**src/rtl/cp2_host_port.sv**
```systemverilog
// rtl/cp2_host_port.sv - CPU-side CP2 initiator: op issue/data sequencing and exception latching
module cp2_host_port #(
  parameter int WORD_W      = 32,
  parameter int EXC_W       = 4,
  parameter int FDS_TIMEOUT = 255
) (
  input  logic              clk,
  input  logic              rst,
  input  logic              cpu_req,
  input  logic [1:0]        cpu_op,
  input  logic [WORD_W-1:0] cpu_ir,
  input  logic [WORD_W-1:0] cpu_wdata,
  output logic              cpu_accept,
  output logic              cpu_busy,
  output logic              cpu_done,
  output logic              cpu_err,
  output logic [WORD_W-1:0] cpu_rdata,
  output logic              cpu_irq,
  output logic [EXC_W-1:0]  cpu_exccode,
  output logic              cpu_exc_ovf,
  input  logic              cpu_exc_ack,
  output logic              cp2_irenable_0,
  output logic [WORD_W-1:0] cp2_ir_0,
  output logic              cp2_ts_0,
  output logic              cp2_fs_0,
  output logic              cp2_as_0,
  input  logic              cp2_tbusy_0,
  input  logic              cp2_fbusy_0,
  input  logic              cp2_abusy_0,
  output logic              cp2_tds_0,
  output logic [WORD_W-1:0] cp2_tdata_0,
  input  logic              cp2_fds_0,
  input  logic [WORD_W-1:0] cp2_fdata_0,
  input  logic              cp2_excs_0,
  input  logic              cp2_exc_0,
  input  logic [EXC_W-1:0]  cp2_exccode_0
);

  typedef enum logic [2:0] {S_IDLE, S_ISSUE, S_TDATA, S_FWAIT, S_DONE} state_t;

  localparam logic [1:0]  OP_TS   = 2'b01;
  localparam logic [1:0]  OP_FS   = 2'b10;
  localparam logic [1:0]  OP_AS   = 2'b11;
  localparam logic [15:0] TIMEOUT = 16'(FDS_TIMEOUT);

  state_t            state, state_n;
  logic              req_q;
  logic [2:0]        busy_q;
  logic [1:0]        op_l;
  logic [WORD_W-1:0] ir_l, wdata_l, rdata_q;
  logic [15:0]       cnt;
  logic              err_q, class_busy, accept_ok, fwait_timeout, hold, exc_evt;
  logic              exc_pend;
  logic [EXC_W-1:0]  exc_code_q;
  logic              exc_ovf_q;

  // The accept decision uses the request snapshot taken on the previous edge,
  // so cpu_accept is a decode of flops and precedes the ISSUE cycle.
  always_comb begin
    class_busy = 1'b1;
    case (op_l)
      OP_TS:   class_busy = busy_q[0];
      OP_FS:   class_busy = busy_q[1];
      OP_AS:   class_busy = busy_q[2];
      default: class_busy = 1'b1;
    endcase
  end

  assign accept_ok     = (state == S_IDLE) && req_q && !class_busy;
  assign fwait_timeout = (state == S_FWAIT) && !cp2_fds_0 && (cnt == TIMEOUT);
  assign hold          = accept_ok || (state == S_ISSUE) || (state == S_TDATA);
  assign exc_evt       = cp2_exc_0 && cp2_excs_0;

  always_ff @(posedge clk or negedge rst) begin
    if (!rst) state <= S_IDLE;
    else      state <= state_n;
  end

  always_comb begin
    state_n = state;
    case (state)
      S_IDLE:  if (accept_ok) state_n = S_ISSUE;
      S_ISSUE: begin
        case (op_l)
          OP_TS:   state_n = S_TDATA;
          OP_FS:   state_n = S_FWAIT;
          default: state_n = S_DONE;
        endcase
      end
      S_TDATA: state_n = S_DONE;
      S_FWAIT: begin
        if (cp2_fds_0)          state_n = S_DONE;
        else if (cnt == TIMEOUT) state_n = S_IDLE;
      end
      S_DONE:  state_n = S_IDLE;
      default: state_n = S_IDLE;
    endcase
  end

  always_comb begin
    cpu_accept     = accept_ok;
    cpu_busy       = accept_ok || (state == S_ISSUE) || (state == S_TDATA) || (state == S_FWAIT);
    cpu_done       = (state == S_DONE);
    cp2_irenable_0 = (state == S_ISSUE);
    cp2_ir_0       = '0;
    cp2_ts_0       = 1'b0;
    cp2_fs_0       = 1'b0;
    cp2_as_0       = 1'b0;
    cp2_tds_0      = (state == S_TDATA);
    cp2_tdata_0    = '0;
    if (state == S_ISSUE) begin
      cp2_ir_0 = ir_l;
      cp2_ts_0 = (op_l == OP_TS);
      cp2_fs_0 = (op_l == OP_FS);
      cp2_as_0 = (op_l == OP_AS);
    end
    if (state == S_TDATA) cp2_tdata_0 = wdata_l;
  end

  // Op fields track the CPU until accepted and stay frozen while ISSUE/TDATA use them.
  always_ff @(posedge clk or negedge rst) begin
    if (!rst) begin
      req_q   <= 1'b0;
      busy_q  <= '0;
      op_l    <= '0;
      ir_l    <= '0;
      wdata_l <= '0;
      cnt     <= '0;
      err_q   <= 1'b0;
      rdata_q <= '0;
    end else begin
      req_q  <= cpu_req;
      busy_q <= {cp2_abusy_0, cp2_fbusy_0, cp2_tbusy_0};
      if (!hold) begin
        op_l    <= cpu_op;
        ir_l    <= cpu_ir;
        wdata_l <= cpu_wdata;
      end
      cnt   <= (state == S_FWAIT) ? cnt + 16'd1 : 16'd0;
      err_q <= fwait_timeout;
      if ((state == S_FWAIT) && cp2_fds_0) rdata_q <= cp2_fdata_0;
    end
  end

  always_ff @(posedge clk or negedge rst) begin
    if (!rst) begin
      exc_pend   <= 1'b0;
      exc_code_q <= '0;
      exc_ovf_q  <= 1'b0;
    end else if (exc_evt) begin
      if (!exc_pend || cpu_exc_ack) begin
        exc_pend   <= 1'b1;
        exc_code_q <= cp2_exccode_0;
      end else begin
        exc_ovf_q <= 1'b1;
      end
    end else if (cpu_exc_ack) begin
      exc_pend <= 1'b0;
    end
  end

  assign cpu_err     = err_q;
  assign cpu_rdata   = rdata_q;
  assign cpu_irq     = exc_pend;
  assign cpu_exccode = exc_code_q;
  assign cpu_exc_ovf = exc_ovf_q;

endmodule
```
**config.mk**
```make
export PLATFORM = ihp-sg13g2
export DESIGN_NAME = cp2_host_port
export DESIGN_NICKNAME = d
export VERILOG_FILES = /design/src/rtl/cp2_host_port.sv
export SDC_FILE = /design/constraint.sdc
export NUM_CORES = 1
export LEC_CHECK = 0
export ABC_AREA = 1
export ABC_CLOCK_PERIOD_IN_PS = 2500
export BUFFER_PORTS_ARGS = -buffer_cell sg13g2_buf_2
export CAP_MARGIN = 20
export CORE_MARGIN = 25
export CORE_UTILIZATION = 45
export CTS_BUF_LIST = sg13g2_buf_8
export DETAILED_ROUTE_END_ITERATION = 10
export GPL_TIMING_DRIVEN = 0
export PLACE_DENSITY = 0.75
export SLEW_MARGIN = 20
export SYNTH_ARGS = -nofsm -noshare
export SYNTH_HDL_FRONTEND = slang
export SYNTH_SLANG_ARGS = --single-unit
```
**constraint.sdc**
```tcl
create_clock -name clk -period 2.5 [get_ports clk]
set_clock_uncertainty 0.2 [all_clocks]
set_input_delay 0.375 -clock clk [delete_from_list [all_inputs] [get_ports clk]]
set_output_delay 0.375 -clock clk [all_outputs]
set_load 0.01 [all_outputs]
```
* Yosys cells after proc, flatten, opt, wreduce, memory -nomap -nowiden
Index checks and enable logic that the tools add are counted.
** Word-level totals
- Word-level logic and storage cells :: 59
- Input port bits :: 112
- Bits in registers :: 128
** Cells by class
- Equal/unequal tests :: 11
- Reductions and logical operators :: 19
- Bitwise logic cells :: 1
- Mux-type cells :: 15
- Add/subtract/negate cells :: 1
** Operator list (count)
- 32-bit 2-to-1 mux :: 2
- 16-bit by 1-bit adder with 16-bit output, second input constant :: 1
- 16-bit by 8-bit equality test with 1-bit output, second input constant :: 1
- 16-bit 2-to-1 mux :: 1
- 3-bit case mux with 4 select lines :: 1
- 3-bit 2-to-1 mux :: 3
- 2-bit AND reduction :: 4
- 3-bit by 2-bit equality test with 1-bit output, second input constant :: 2
- 1-bit logical AND :: 6
- 1-bit 2-to-1 mux :: 6
- 3-bit case mux with 2 select lines :: 1
- 2-bit equality test, second input constant :: 2
- 1-bit logical OR :: 4
- 3-bit by 1-bit equality test with 1-bit output, second input constant :: 1
- 3-bit equality test, second input constant :: 1
- 1-bit zero test :: 3
- 3-bit zero test :: 1
- 3-bit != test, second input constant :: 1
- 1-bit case mux with 3 select lines :: 1
- 2-bit by 1-bit equality test with 1-bit output, second input constant :: 1
- 2-bit by 1-bit != test with 1-bit output, second input constant :: 1
- 2-bit != test, second input constant :: 1
- 2-bit nonzero test :: 1
- 1-bit NOT :: 1

* Logic depth before layout (Yosys ltp)
Gate-level depths: netlist of the first run.
- Depth after elaboration :: 7
- Depth in mapped cells :: 11

* Least setup slack after synthesis of the first run
OpenSTA, ideal clock, no wires.
- Kind :: reg-to-reg
- From :: register state[0]
- To :: register ir_l[0]
- Stages on the path, launching flop included :: 11
- Data arrival time :: 1.233 ns
- Path slack :: 0.945 ns
- Period minus slack after synthesis :: 1.555 ns
- Buffers on the path :: 3
- Data required time :: 2.178 ns
- Cell sequence :: dfrbpq_1 -> inv_1 -> nor2_1 -> inv_1 -> nor2_1 -> inv_1 -> nand3_1 -> buf_2 -> buf_2 -> buf_2 -> mux2_1
** Between the ends
- Elaborated cells between the ends (all ways) :: 7
- Classes of those cells :: 2 x eq/ne; 5 x reduce/logical
** RTL lines
- start, declared :: RTL line 46 : state_t state, state_n;
- start signal, assigned :: RTL line 76 : else state <= state_n;
- 3-bit by 1-bit equality test with 1-bit output
- net cp2_irenable_0 :: RTL line 22 : output logic cp2_irenable_0,
- 1-bit logical OR (2 in a row) :: RTL line 71 : assign hold = accept_ok || (state == S_ISSUE) || (state == S_TDATA);
- end signal, assigned :: RTL line 136 : ir_l <= cpu_ir;
- end, declared :: RTL line 50 : logic [WORD_W-1:0] ir_l, wdata_l, rdata_q;
The timed path passes the listed nets, and every way through them passes these cells.
A chain may end at the register's enable or synchronous reset.

* Worst setup path in the final report of the first run
- From :: register state[0]
- To :: register ir_l[6]
** Between the ends
- Longest elaborated chain between the ends :: 5
- Elaborated cells between the ends (all ways) :: 7
- Classes of those cells :: 2 x eq/ne; 5 x reduce/logical
** Ends and longest elaborated chain
- 3-bit zero test :: RTL line 69 : assign accept_ok = (state == S_IDLE) && req_q && !class_busy;
- 1-bit logical AND (2 in a row) :: RTL line 69
- 1-bit logical OR :: RTL line 71
- 1-bit logical OR (*) :: RTL line 71
Every way passes the cells marked *; elsewhere a longest branch is shown, timed or not.

==> impl_metrics.json, run 1 <==
{
  "status": "finished, violations left",
  "violations": "fanout limit",
  "rsz0062_at_grt": "false",
  "synthDistinctLibCells": 22,
  "ctsLongestPathBuffers": 3,
  "rr_endpoint": "ir_l[6]",
  "hold_end": "op_l[0]",
  "crit_required_ps": 2480,
  "drcViolationCount": 0,
  "io_buffer_count": 222,
  "synth_area_per_cell_sq_um": 23.1,
  "grt_pass1_vias": 4514,
  "cts_hold_buf": 5,
  "numCtsBuffers": 49,
  "vias": 4028,
  "wl_metal2_um": 12000,
  "first_pass_iters": 4,
  "antenna_found_initial": 0,
  "crit_path_max_fanout": 8,
  "finalCritPeriodShare_pct": 86.9,
  "ys_seq_area_share_pct": 64.6,
  "cp-start-kind": "flop",
  "drv_slew": 0,
  "n_antenna_cell": 0,
  "synth.largest_area_cell": "dfrbpq_1",
  "tapCellCount": 0,
  "hold_class": "input port to flop",
  "fmax_mhz": 460,
  "synth.area.top_cells": "dfrbpq_1 (65%), mux2_1 (19%), nor2b_1 (6.3%)",
  "clk-insertion-delay-late_ps": 300,
  "path_cells": "inv_1 -> nor2_1 -> inv_1 -> nor2_1 -> inv_1 -> buf_1 -> nand3_1 -> buf_2 -> buf_2 -> buf_1 -> buf_2 -> buf_1 -> mux2_1",
  "ir_drop_v": 0.00781,
  "dp.cells": 679,
  "cts-root-buf": "buf_8",
  "hold_path_depth": 3,
  "metal3_length_um": 11400,
  "whs_ps": 52.2,
  "ys.flop_type": "dfrbpq_1",
  "route.metal4.wl_um": 110,
  "cp.arrival_ps": 2150,
  "path_class": "flop to flop",
  "synthToLayoutAreaGrowth_pct": 36.4,
  "coreArea_sq_mm": 0.0210,
  "cts_tree": "done",
  "cp-end-kind": "flop",
  "ant_nets": 0,
  "regToRegSetupSlack_ps": 330,
  "cts_resized": 0,
  "cts.clk_slew.worst_paths_ps": 30,
  "hpwl_um": 19100,
  "hp-start": "cpu_op[0]",
  "period_needed_ps": 2170,
  "cts_setup_buffers": 0,
  "cts.sinks": 128,
  "die_width_um": 197,
  "die-height_um": 197,
  "wl_per_cell_um": 32.0,
  "synth_nets": 532,
  "finalCoreUtilization_pct": 63.1,
  "gp_congestion": 0.596,
  "cellPowerDensity_mw_per_mm2": 648,
  "layout-drive-gt1-share_pct": 38.4,
  "hold_viol_final": 0,
  "grt_max_degree": 17,
  "syn-cell-area_sq_mm": 0.00970,
  "worstReg2RegStart": "state[0]",
  "grt_pass1_wl_um": 34300,
  "cpMaxStageDelayCell": "buf_1",
  "stdcell_count": 735,
  "via_per_inst": 5.48,
  "ys_ff_latch": 128,
  "synth_top_area_share_pct": 64.6,
  "max_cap_violations": 0,
  "relSlewSlack_pct": 89.4,
  "drt_wl_total_um": 23500,
  "nets": 849,
  "io_pins": 223,
  "num_rows": 38,
  "drv_fanout": 1,
  "tightestPinTransition_ps": 267,
  "slowest_delay_ps": 210,
  "leakagePower_nw": 598,
  "synthCells": 420,
  "drt-initial-drc-count": 157,
  "grt_usage_pct": 8.01,
  "htreeDepth": 5,
  "setup_viol": 0,
  "grt-ovfl-total": 0,
  "yosysWarningCount": 1,
  "die_area_sq_mm": 0.0387,
  "start_util_pct": 46.3,
  "ff2ff_path_depth": 13,
  "setup_tns_ps": 0
}
==> cell type report <==
type | instances | area [sq um]
timing repair buffer | 266 | 2380
multi-input combinational | 249 | 3160
sequential | 128 | 6270
buffer | 19 | 145
inverter | 24 | 131
fill | 992 | 7720
clock buffer | 49 | 1160
==> per-layer routing <==
metal | global-route usage (%) | part of all wire [%] | up-vias
Metal5 | 0 | 0 | -
Metal1 | - | - | 2151
Metal2 | 18.4 | 51 | 1859
Metal4 | 0 | 0.47 | 0
Metal3 | 14.0 | 48 | 18
==> critical path, delay by kind of cell, from the launching register on <==
family | cells | cell delay (ps)
buf+inv | 9 | 1170
simple gates | 3 | 270
flops | 1 | 200
mux | 1 | 210
==> synthesized netlist by cell type (4+ instances only) <==
| cell | count |
|---|---|
| buf_1 | 15 |
| buf_2 | 4 |
| dfrbpq_1 | 128 |
| inv_1 | 24 |
| mux2_1 | 100 |
| nand2_1 | 9 |
| nand3_1 | 6 |
| nor2_1 | 26 |
| nor2b_1 | 67 |
| nor3_1 | 17 |
| o21ai_1 | 4 |
==> where the power goes <==
part / internal, mW / switching, mW / total, mW
clock: 1.43 / 0.662 / 2.09
combinational: 1.37 / 0.957 / 2.33
sequential: 3.91 / 0.258 / 4.16
==> cells in the final DEF (no fill, tap or decap), types with 4 or more instances in the layout <==
cell type / instances
dfrbpq_1: 128
nor3_1: 17
dlygate4sd3_1: 5
nor2_1: 26
mux2_1: 100
inv_1: 24
buf_1: 54
buf_8: 49
nor2b_1: 67
buf_2: 226
nand3_1: 6
nand2_1: 9
o21ai_1: 4
==> registers in the layout, indices dropped and copies added, names as in the netlist <==
name,flops
cpu_rdata,32
req_q,1
cpu_exc_ovf,1
cnt,16
cpu_exccode,4
op_l,2
cpu_err,1
wdata_l,32
ir_l,32
state,3
busy_q,3
cpu_irq,1
==> metrics by stage <==
step	total power, mW	setup slack (ps)	instance area, sq um
4_1_cts	8.64	307	13200
3_5_place_dp	6.53	326	12000
5_1_grt	8.96	101	13200
2_1_floorplan	5.60	945	9700
6_report	8.58	328	13200
3_3_place_gp	6.40	186	11700
==> how the worst max path moves through the flow <==
| stage | startpoint | end | slack [ps] | cells past startpoint |
|---|---|---|---|---|
| after floorplan | state[0] | ir_l[0] | 940 | 10 |
| after global placement | rst | cpu_rdata[18] | 190 | 1 |
| after detailed placement | state[0] | ir_l[2] | 330 | 13 |
| after CTS | state[0] | ir_l[2] | 310 | 13 |
| after global routing | state[0] | ir_l[4] | 100 | 13 |
| final | state[0] | ir_l[6] | 330 | 13 |
==> kinds of logic after synthesis <==
logic type	Yosys count	synth area share [%]
AND/OR/NAND/NOR	141	13.1
flip-flops	128	64.6
multiplexers	100	18.7
buffers and inverters	43	2.84
AO/OA/AOI/OAI	8	0.766
No activity file was read; power rests on OpenSTA's default activity.
==> run 2, diff against run 1 <==
--- a/config.mk
+++ b/config.mk
@@ -7,14 +7,15 @@
 export LEC_CHECK = 0
 export ABC_AREA = 1
 export ABC_CLOCK_PERIOD_IN_PS = 2500
-export BUFFER_PORTS_ARGS = -buffer_cell sg13g2_buf_2
 export CAP_MARGIN = 20
 export CORE_MARGIN = 25
 export CORE_UTILIZATION = 45
 export CTS_BUF_LIST = sg13g2_buf_8
 export DETAILED_ROUTE_END_ITERATION = 10
+export DONT_BUFFER_PORTS = 1
+export GPL_ROUTABILITY_DRIVEN = 0
 export GPL_TIMING_DRIVEN = 0
-export PLACE_DENSITY = 0.75
+export PLACE_DENSITY = 0.61
 export SLEW_MARGIN = 20
 export SYNTH_ARGS = -nofsm -noshare
 export SYNTH_HDL_FRONTEND = slang
==> run 2 against run 1 <==
Effect of this change:
- the run ends with hold timing, fanout limit unresolved
- sequential cell count unchanged
- first-iteration DRC count up 1.9%
- sequential power up 3%
- via count down 11%
- register-to-register slack worse by 70 ps
- largest cell class unchanged
- combinational power down 19%
- critical path depth down 3
- setup slack worse by 69 ps
- die area unchanged
- sequential share of layout area up 2.9 points
==> impl_metrics.json, run 2 (synthesis results as in run 1) <==
{
  "whs_ps": -5.67,
  "dp.cells": 438,
  "cp-startpoint": "state[1]",
  "status": "finished, violations left",
  "ctsLongestPathBuffers": 3,
  "final_cell_mix": "dfrbpq_1 (128), mux2_1 (100), dlygate4sd3_1 (90)",
  "start_util_pct": 46.3,
  "drv_fanout": 1,
  "io_pins": 223,
  "via_per_inst": 6.20,
  "drt-initial-drc-count": 160,
  "setup_tns_ps": 0,
  "layout-drive-gt1-share_pct": 10.6,
  "path_class": "flop to flop",
  "postPlaceCellArea_sq_mm": 0.00983,
  "finalCoreUtilization_pct": 59.5,
  "antenna_found_initial": 0,
  "crit_path_max_fanout": 8,
  "clk-insertion-delay-late_ps": 300,
  "final_common_cell": "dfrbpq_1",
  "hold_class": "input port to asynchronous set/reset pin",
  "cts_tree": "done",
  "grt_pass1_vias": 3768,
  "hold_viol_final": 10,
  "grt_pass1_wl_um": 31700,
  "io_buffer_count": 0,
  "worstReg2RegStart": "state[1]",
  "place_ws_ps": 221,
  "first_pass_iters": 4,
  "period_needed_ps": 2240,
  "drt_wl_total_um": 23300,
  "die_area_sq_mm": 0.0387,
  "rsz0062_at_grt": "false",
  "cts-root-buf": "buf_8",
  "nFillCells": 961,
  "hpwl_um": 16600,
  "die-height_um": 197,
  "cp-end-kind": "flop",
  "htreeDepth": 5,
  "drcViolationCount": 0,
  "setup_viol": 0,
  "worst_slack_ps": 258,
  "cellPowerDensity_mw_per_mm2": 664,
  "fmax_mhz": 446,
  "cts.sinks": 128,
  "stdcell_count": 577,
  "crit_required_ps": 2480,
  "coreArea_sq_mm": 0.0210,
  "drv_slew": 0,
  "vias": 3579,
  "die_width_um": 197,
  "finalCritPeriodShare_pct": 89.7,
  "violations": "hold timing, fanout limit",
  "relSlewSlack_pct": 85.3,
  "nets": 691,
  "design_area_sq_mm": 0.0125,
  "cp-start-kind": "flop",
  "numCtsBuffers": 49,
  "ff2ff_path_depth": 10,
  "wl_per_cell_um": 40.4,
  "cp.arrival_ps": 2220,
  "leakagePower_nw": 654,
  "grt-ovfl-total": 0,
  "cts.clk_slew.worst_paths_ps": 20,
  "n_antenna_cell": 0,
  "ant_nets": 0,
  "grt_usage_pct": 7.59,
  "ir_drop_v": 0.00440,
  "grt_max_degree": 129,
  "max_cap_violations": 0,
  "synthToLayoutAreaGrowth_pct": 28.4,
  "num_rows": 38,
  "cts_setup_buffers": 0,
  "tapCellCount": 0,
  "tightestPinTransition_ps": 368
}
run 2: cell types whose count changed in the layout (fill, tap and decap cells not counted):
cell | before | now
buf_1 | 54 | 33
buf_2 | 226 | 4
dlygate4sd3_1 | 5 | 90
nor2_1 | 26 | 25
nor2_2 | 0 | 1
run 2: what timing repair did:
action | CTS | global route
setup endpoints to repair | 0 | 9
hold buffers | 46 | 44
gates resized for setup | 0 | 1
endpoints found under the hold margin | 46 | 43
run 2: path summary, 6_finish.rpt:
path	to	slack (ps)
setup / recovery	ir_l[1]	260
hold / removal	ir_l[30]	-6
setup reg to reg	ir_l[1]	260
hold reg to reg	cnt[0]	90
max in group asynchronous	cpu_rdata[16]	2030
min in group clk	cpu_rdata[15]	10
run 2: final cells by class:
| cell class | instances | area (sq um) | area share, % |
|---|---|---|---|
| Buffer | 19 | 145 | 1.16 |
| Multi-Input combinational cell | 249 | 3160 | 25.3 |
| Sequential cell | 128 | 6270 | 50.3 |
| Inverter | 24 | 131 | 1.05 |
| Clock buffer | 49 | 1160 | 9.27 |
| Timing Repair Buffer | 108 | 1600 | 12.8 |
run 2: critical path: stages (launching register included):
cell      delay [ps]
dfrbpq_1         200
inv_1             60
nor3_1           300
inv_1            260
nand3_1           80
buf_2            120
buf_2            120
buf_1            210
buf_2            140
buf_1            210
mux2_1           210
run 2: power breakdown:
part           switching, mW  internal (mW)
clock                  0.675           1.43
combinational          0.776           1.12
sequential             0.371           3.91
run 2: metrics by stage:
step	power, mW	hold slack (ps)
floorplan	5.60	57.9
global placement	5.98	71.4
detailed placement	6.10	84.2
CTS	8.25	0.0848
global route	8.61	-6.80
finish	8.28	-5.67
run 2: routing by layer:
metal / GRT usage (%) / up-vias / wire length (um)
Metal5: 0 / - / 0
Metal1: - / 1838 / -
Metal3: 13.2 / 12 / 11100
Metal2: 17.6 / 1729 / 12100
Metal4: 0 / 0 / 35
==> run 3, diff against run 2 <==
--- a/config.mk
+++ b/config.mk
@@ -9,13 +9,13 @@
 export ABC_CLOCK_PERIOD_IN_PS = 2500
 export CAP_MARGIN = 20
 export CORE_MARGIN = 25
-export CORE_UTILIZATION = 45
+export CORE_UTILIZATION = 35
 export CTS_BUF_LIST = sg13g2_buf_8
 export DETAILED_ROUTE_END_ITERATION = 10
 export DONT_BUFFER_PORTS = 1
 export GPL_ROUTABILITY_DRIVEN = 0
 export GPL_TIMING_DRIVEN = 0
-export PLACE_DENSITY = 0.61
+export PLACE_DENSITY = 0.49
 export SLEW_MARGIN = 20
 export SYNTH_ARGS = -nofsm -noshare
 export SYNTH_HDL_FRONTEND = slang
==> run 3 against run 2 <==
Effect of this change:
- the flow still finishes with violations (hold timing, fanout limit)
- final cell count rose by 2.8%
- global-route usage fell by 1.0 points
- via count rose by 0.92%
- fmax fell by 0.83%
- combinational power barely moved
- first-iteration DRC count rose by 16%
- cell area rose by 2.2%
- critical path type unchanged
- highest routed layer unchanged
==> impl_metrics.json, run 3 (synthesis results as in run 1) <==
{
  "status": "finished, violations left",
  "violations": "hold timing, fanout limit",
  "first_pass_iters": 4,
  "cp-start-kind": "flop",
  "n_antenna_cell": 0,
  "cp_common_cell": "buf_2",
  "max_cap_violations": 0,
  "relSlewSlack_pct": 86.7,
  "die_width_um": 216,
  "p_int_mw": 6.48,
  "layout-drive-gt1-share_pct": 11.0,
  "hold_class": "input port to asynchronous set/reset pin",
  "ir_drop_v": 0.00444,
  "clk-insertion-delay-late_ps": 300,
  "crit_path_max_fanout": 8,
  "via_per_inst": 6.09,
  "cts_tree": "done",
  "rsz0062_at_grt": "false",
  "drv_slew": 0,
  "grt_pass1_vias": 3963,
  "final_cell_mix": "dfrbpq_1 (128), dlygate4sd3_1 (106), mux2_1 (100)",
  "combPwrFrac_pct": 23.1,
  "io_buffer_count": 0,
  "clkPwrFrac_pct": 25.2,
  "cts-root-buf": "buf_8",
  "postPlaceCellArea_sq_mm": 0.00983,
  "antenna_found_initial": 0,
  "ctsLongestPathBuffers": 3,
  "fmax_mhz": 442,
  "switching_share_pct": 21.8,
  "rr_endpoint": "ir_l[3]",
  "slowest_delay_ps": 290,
  "tapCellCount": 0,
  "cp.arrival_ps": 2250,
  "worst_slack_ps": 239,
  "regToRegSetupSlack_ps": 240,
  "drt_wl_total_um": 23600,
  "start_util_pct": 36.0,
  "place_ws_ps": 125,
  "p_seq_share_pct": 51.6,
  "coreArea_sq_mm": 0.0269,
  "grt_max_degree": 129,
  "die_area_sq_mm": 0.0469,
  "cpMaxStageDelayCell": "inv_1",
  "num_rows": 43,
  "cts.sinks": 128,
  "cts_setup_buffers": 0,
  "whs_ps": -9.23,
  "period_needed_ps": 2260,
  "htreeDepth": 5,
  "final_common_cell": "dfrbpq_1",
  "hpwl_um": 17000,
  "path_class": "flop to flop",
  "setup_viol": 0,
  "die-height_um": 216,
  "ff2ff_path_depth": 10,
  "worstReg2RegStart": "state[1]",
  "stdcell_count": 593,
  "tightestPinTransition_ps": 335,
  "crit_required_ps": 2490,
  "cts.clk_slew.worst_paths_ps": 20,
  "setup_tns_ps": 0,
  "leakagePower_nw": 1010,
  "ant_nets": 0,
  "switchingPower_mw": 1.80,
  "grt_pass1_wl_um": 33600,
  "cp-end-kind": "flop",
  "path_cells": "inv_1 -> nor3_1 -> inv_1 -> nand3_1 -> buf_2 -> buf_2 -> buf_1 -> buf_2 -> buf_1 -> mux2_1",
  "grt_usage_pct": 6.59,
  "drt-initial-drc-count": 186,
  "dp.cells": 438,
  "finalCritPeriodShare_pct": 90.4,
  "vias": 3612,
  "hold_viol_final": 5,
  "numCtsBuffers": 49,
  "nets": 707,
  "drv_fanout": 1,
  "cellPowerDensity_mw_per_mm2": 650,
  "synthToLayoutAreaGrowth_pct": 31.3,
  "drcViolationCount": 0,
  "io_pins": 223,
  "design_area_sq_mm": 0.0127,
  "wl_per_cell_um": 39.8,
  "grt-ovfl-total": 0
}
run 3: routing by layer:
| layer | wire [um] | GRT usage (%) | share of wire [%] |
|---|---|---|---|
| Metal2 | 12600 | 16.0 | 54 |
| Metal3 | 10900 | 10.9 | 46 |
| Metal4 | 91 | 0 | 0.39 |
| Metal5 | 0 | 0 | 0 |
run 3: worst max-delay path by stage:
stage,startpoint,to
final,state[1],ir_l[3]
after detailed placement,state[0],ir_l[6]
after global routing,state[1],cp2_tdata_0[13]
after CTS,state[0],cp2_ts_0
after floorplan,state[0],ir_l[0]
after global placement,state[0],wdata_l[28]
run 3: metrics by stage:
stage / utilization [%] / power, mW
after CTS: 46.9 / 8.33
after global placement: 36.0 / 6.01
after detailed placement: 36.5 / 6.12
after floorplan: - / 5.60
after global routing: 47.3 / 8.64
final: 47.3 / 8.28
run 3: final cells by class:
cell class / count / area (sq um)
Fill cell: 1440 / 14200
Buffer: 19 / 145
Inverter: 24 / 131
Timing Repair Buffer: 124 / 1860
Multi-Input combinational cell: 249 / 3170
Clock buffer: 49 / 1160
Sequential cell: 128 / 6270
run 3: worst max-delay path: cells and delay by family, from the launching register on:
kind	cells	cell delay [ps]
buffers and inverters	7	1160
flip-flops	1	200
multiplexers	1	210
AND/OR/NAND/NOR	2	370
run 3: what timing repair did:
action | 4_1_cts | 5_1_grt
hold buffers | 101 | 5
resized for setup | 0 | 5
hold endpoints to repair | 104 | 5
endpoints found under the setup margin | 0 | 14
run 3: power groups by stage:
stage                     logic, mW  clock network (mW)  registers (mW)
after detailed placement       1.84                   0            4.28
after CTS                      1.92                2.12            4.28
after global placement         1.72                   0            4.29
final                          1.92                2.09            4.27
after global routing           2.07                2.23            4.34
after floorplan                1.44                   0            4.16
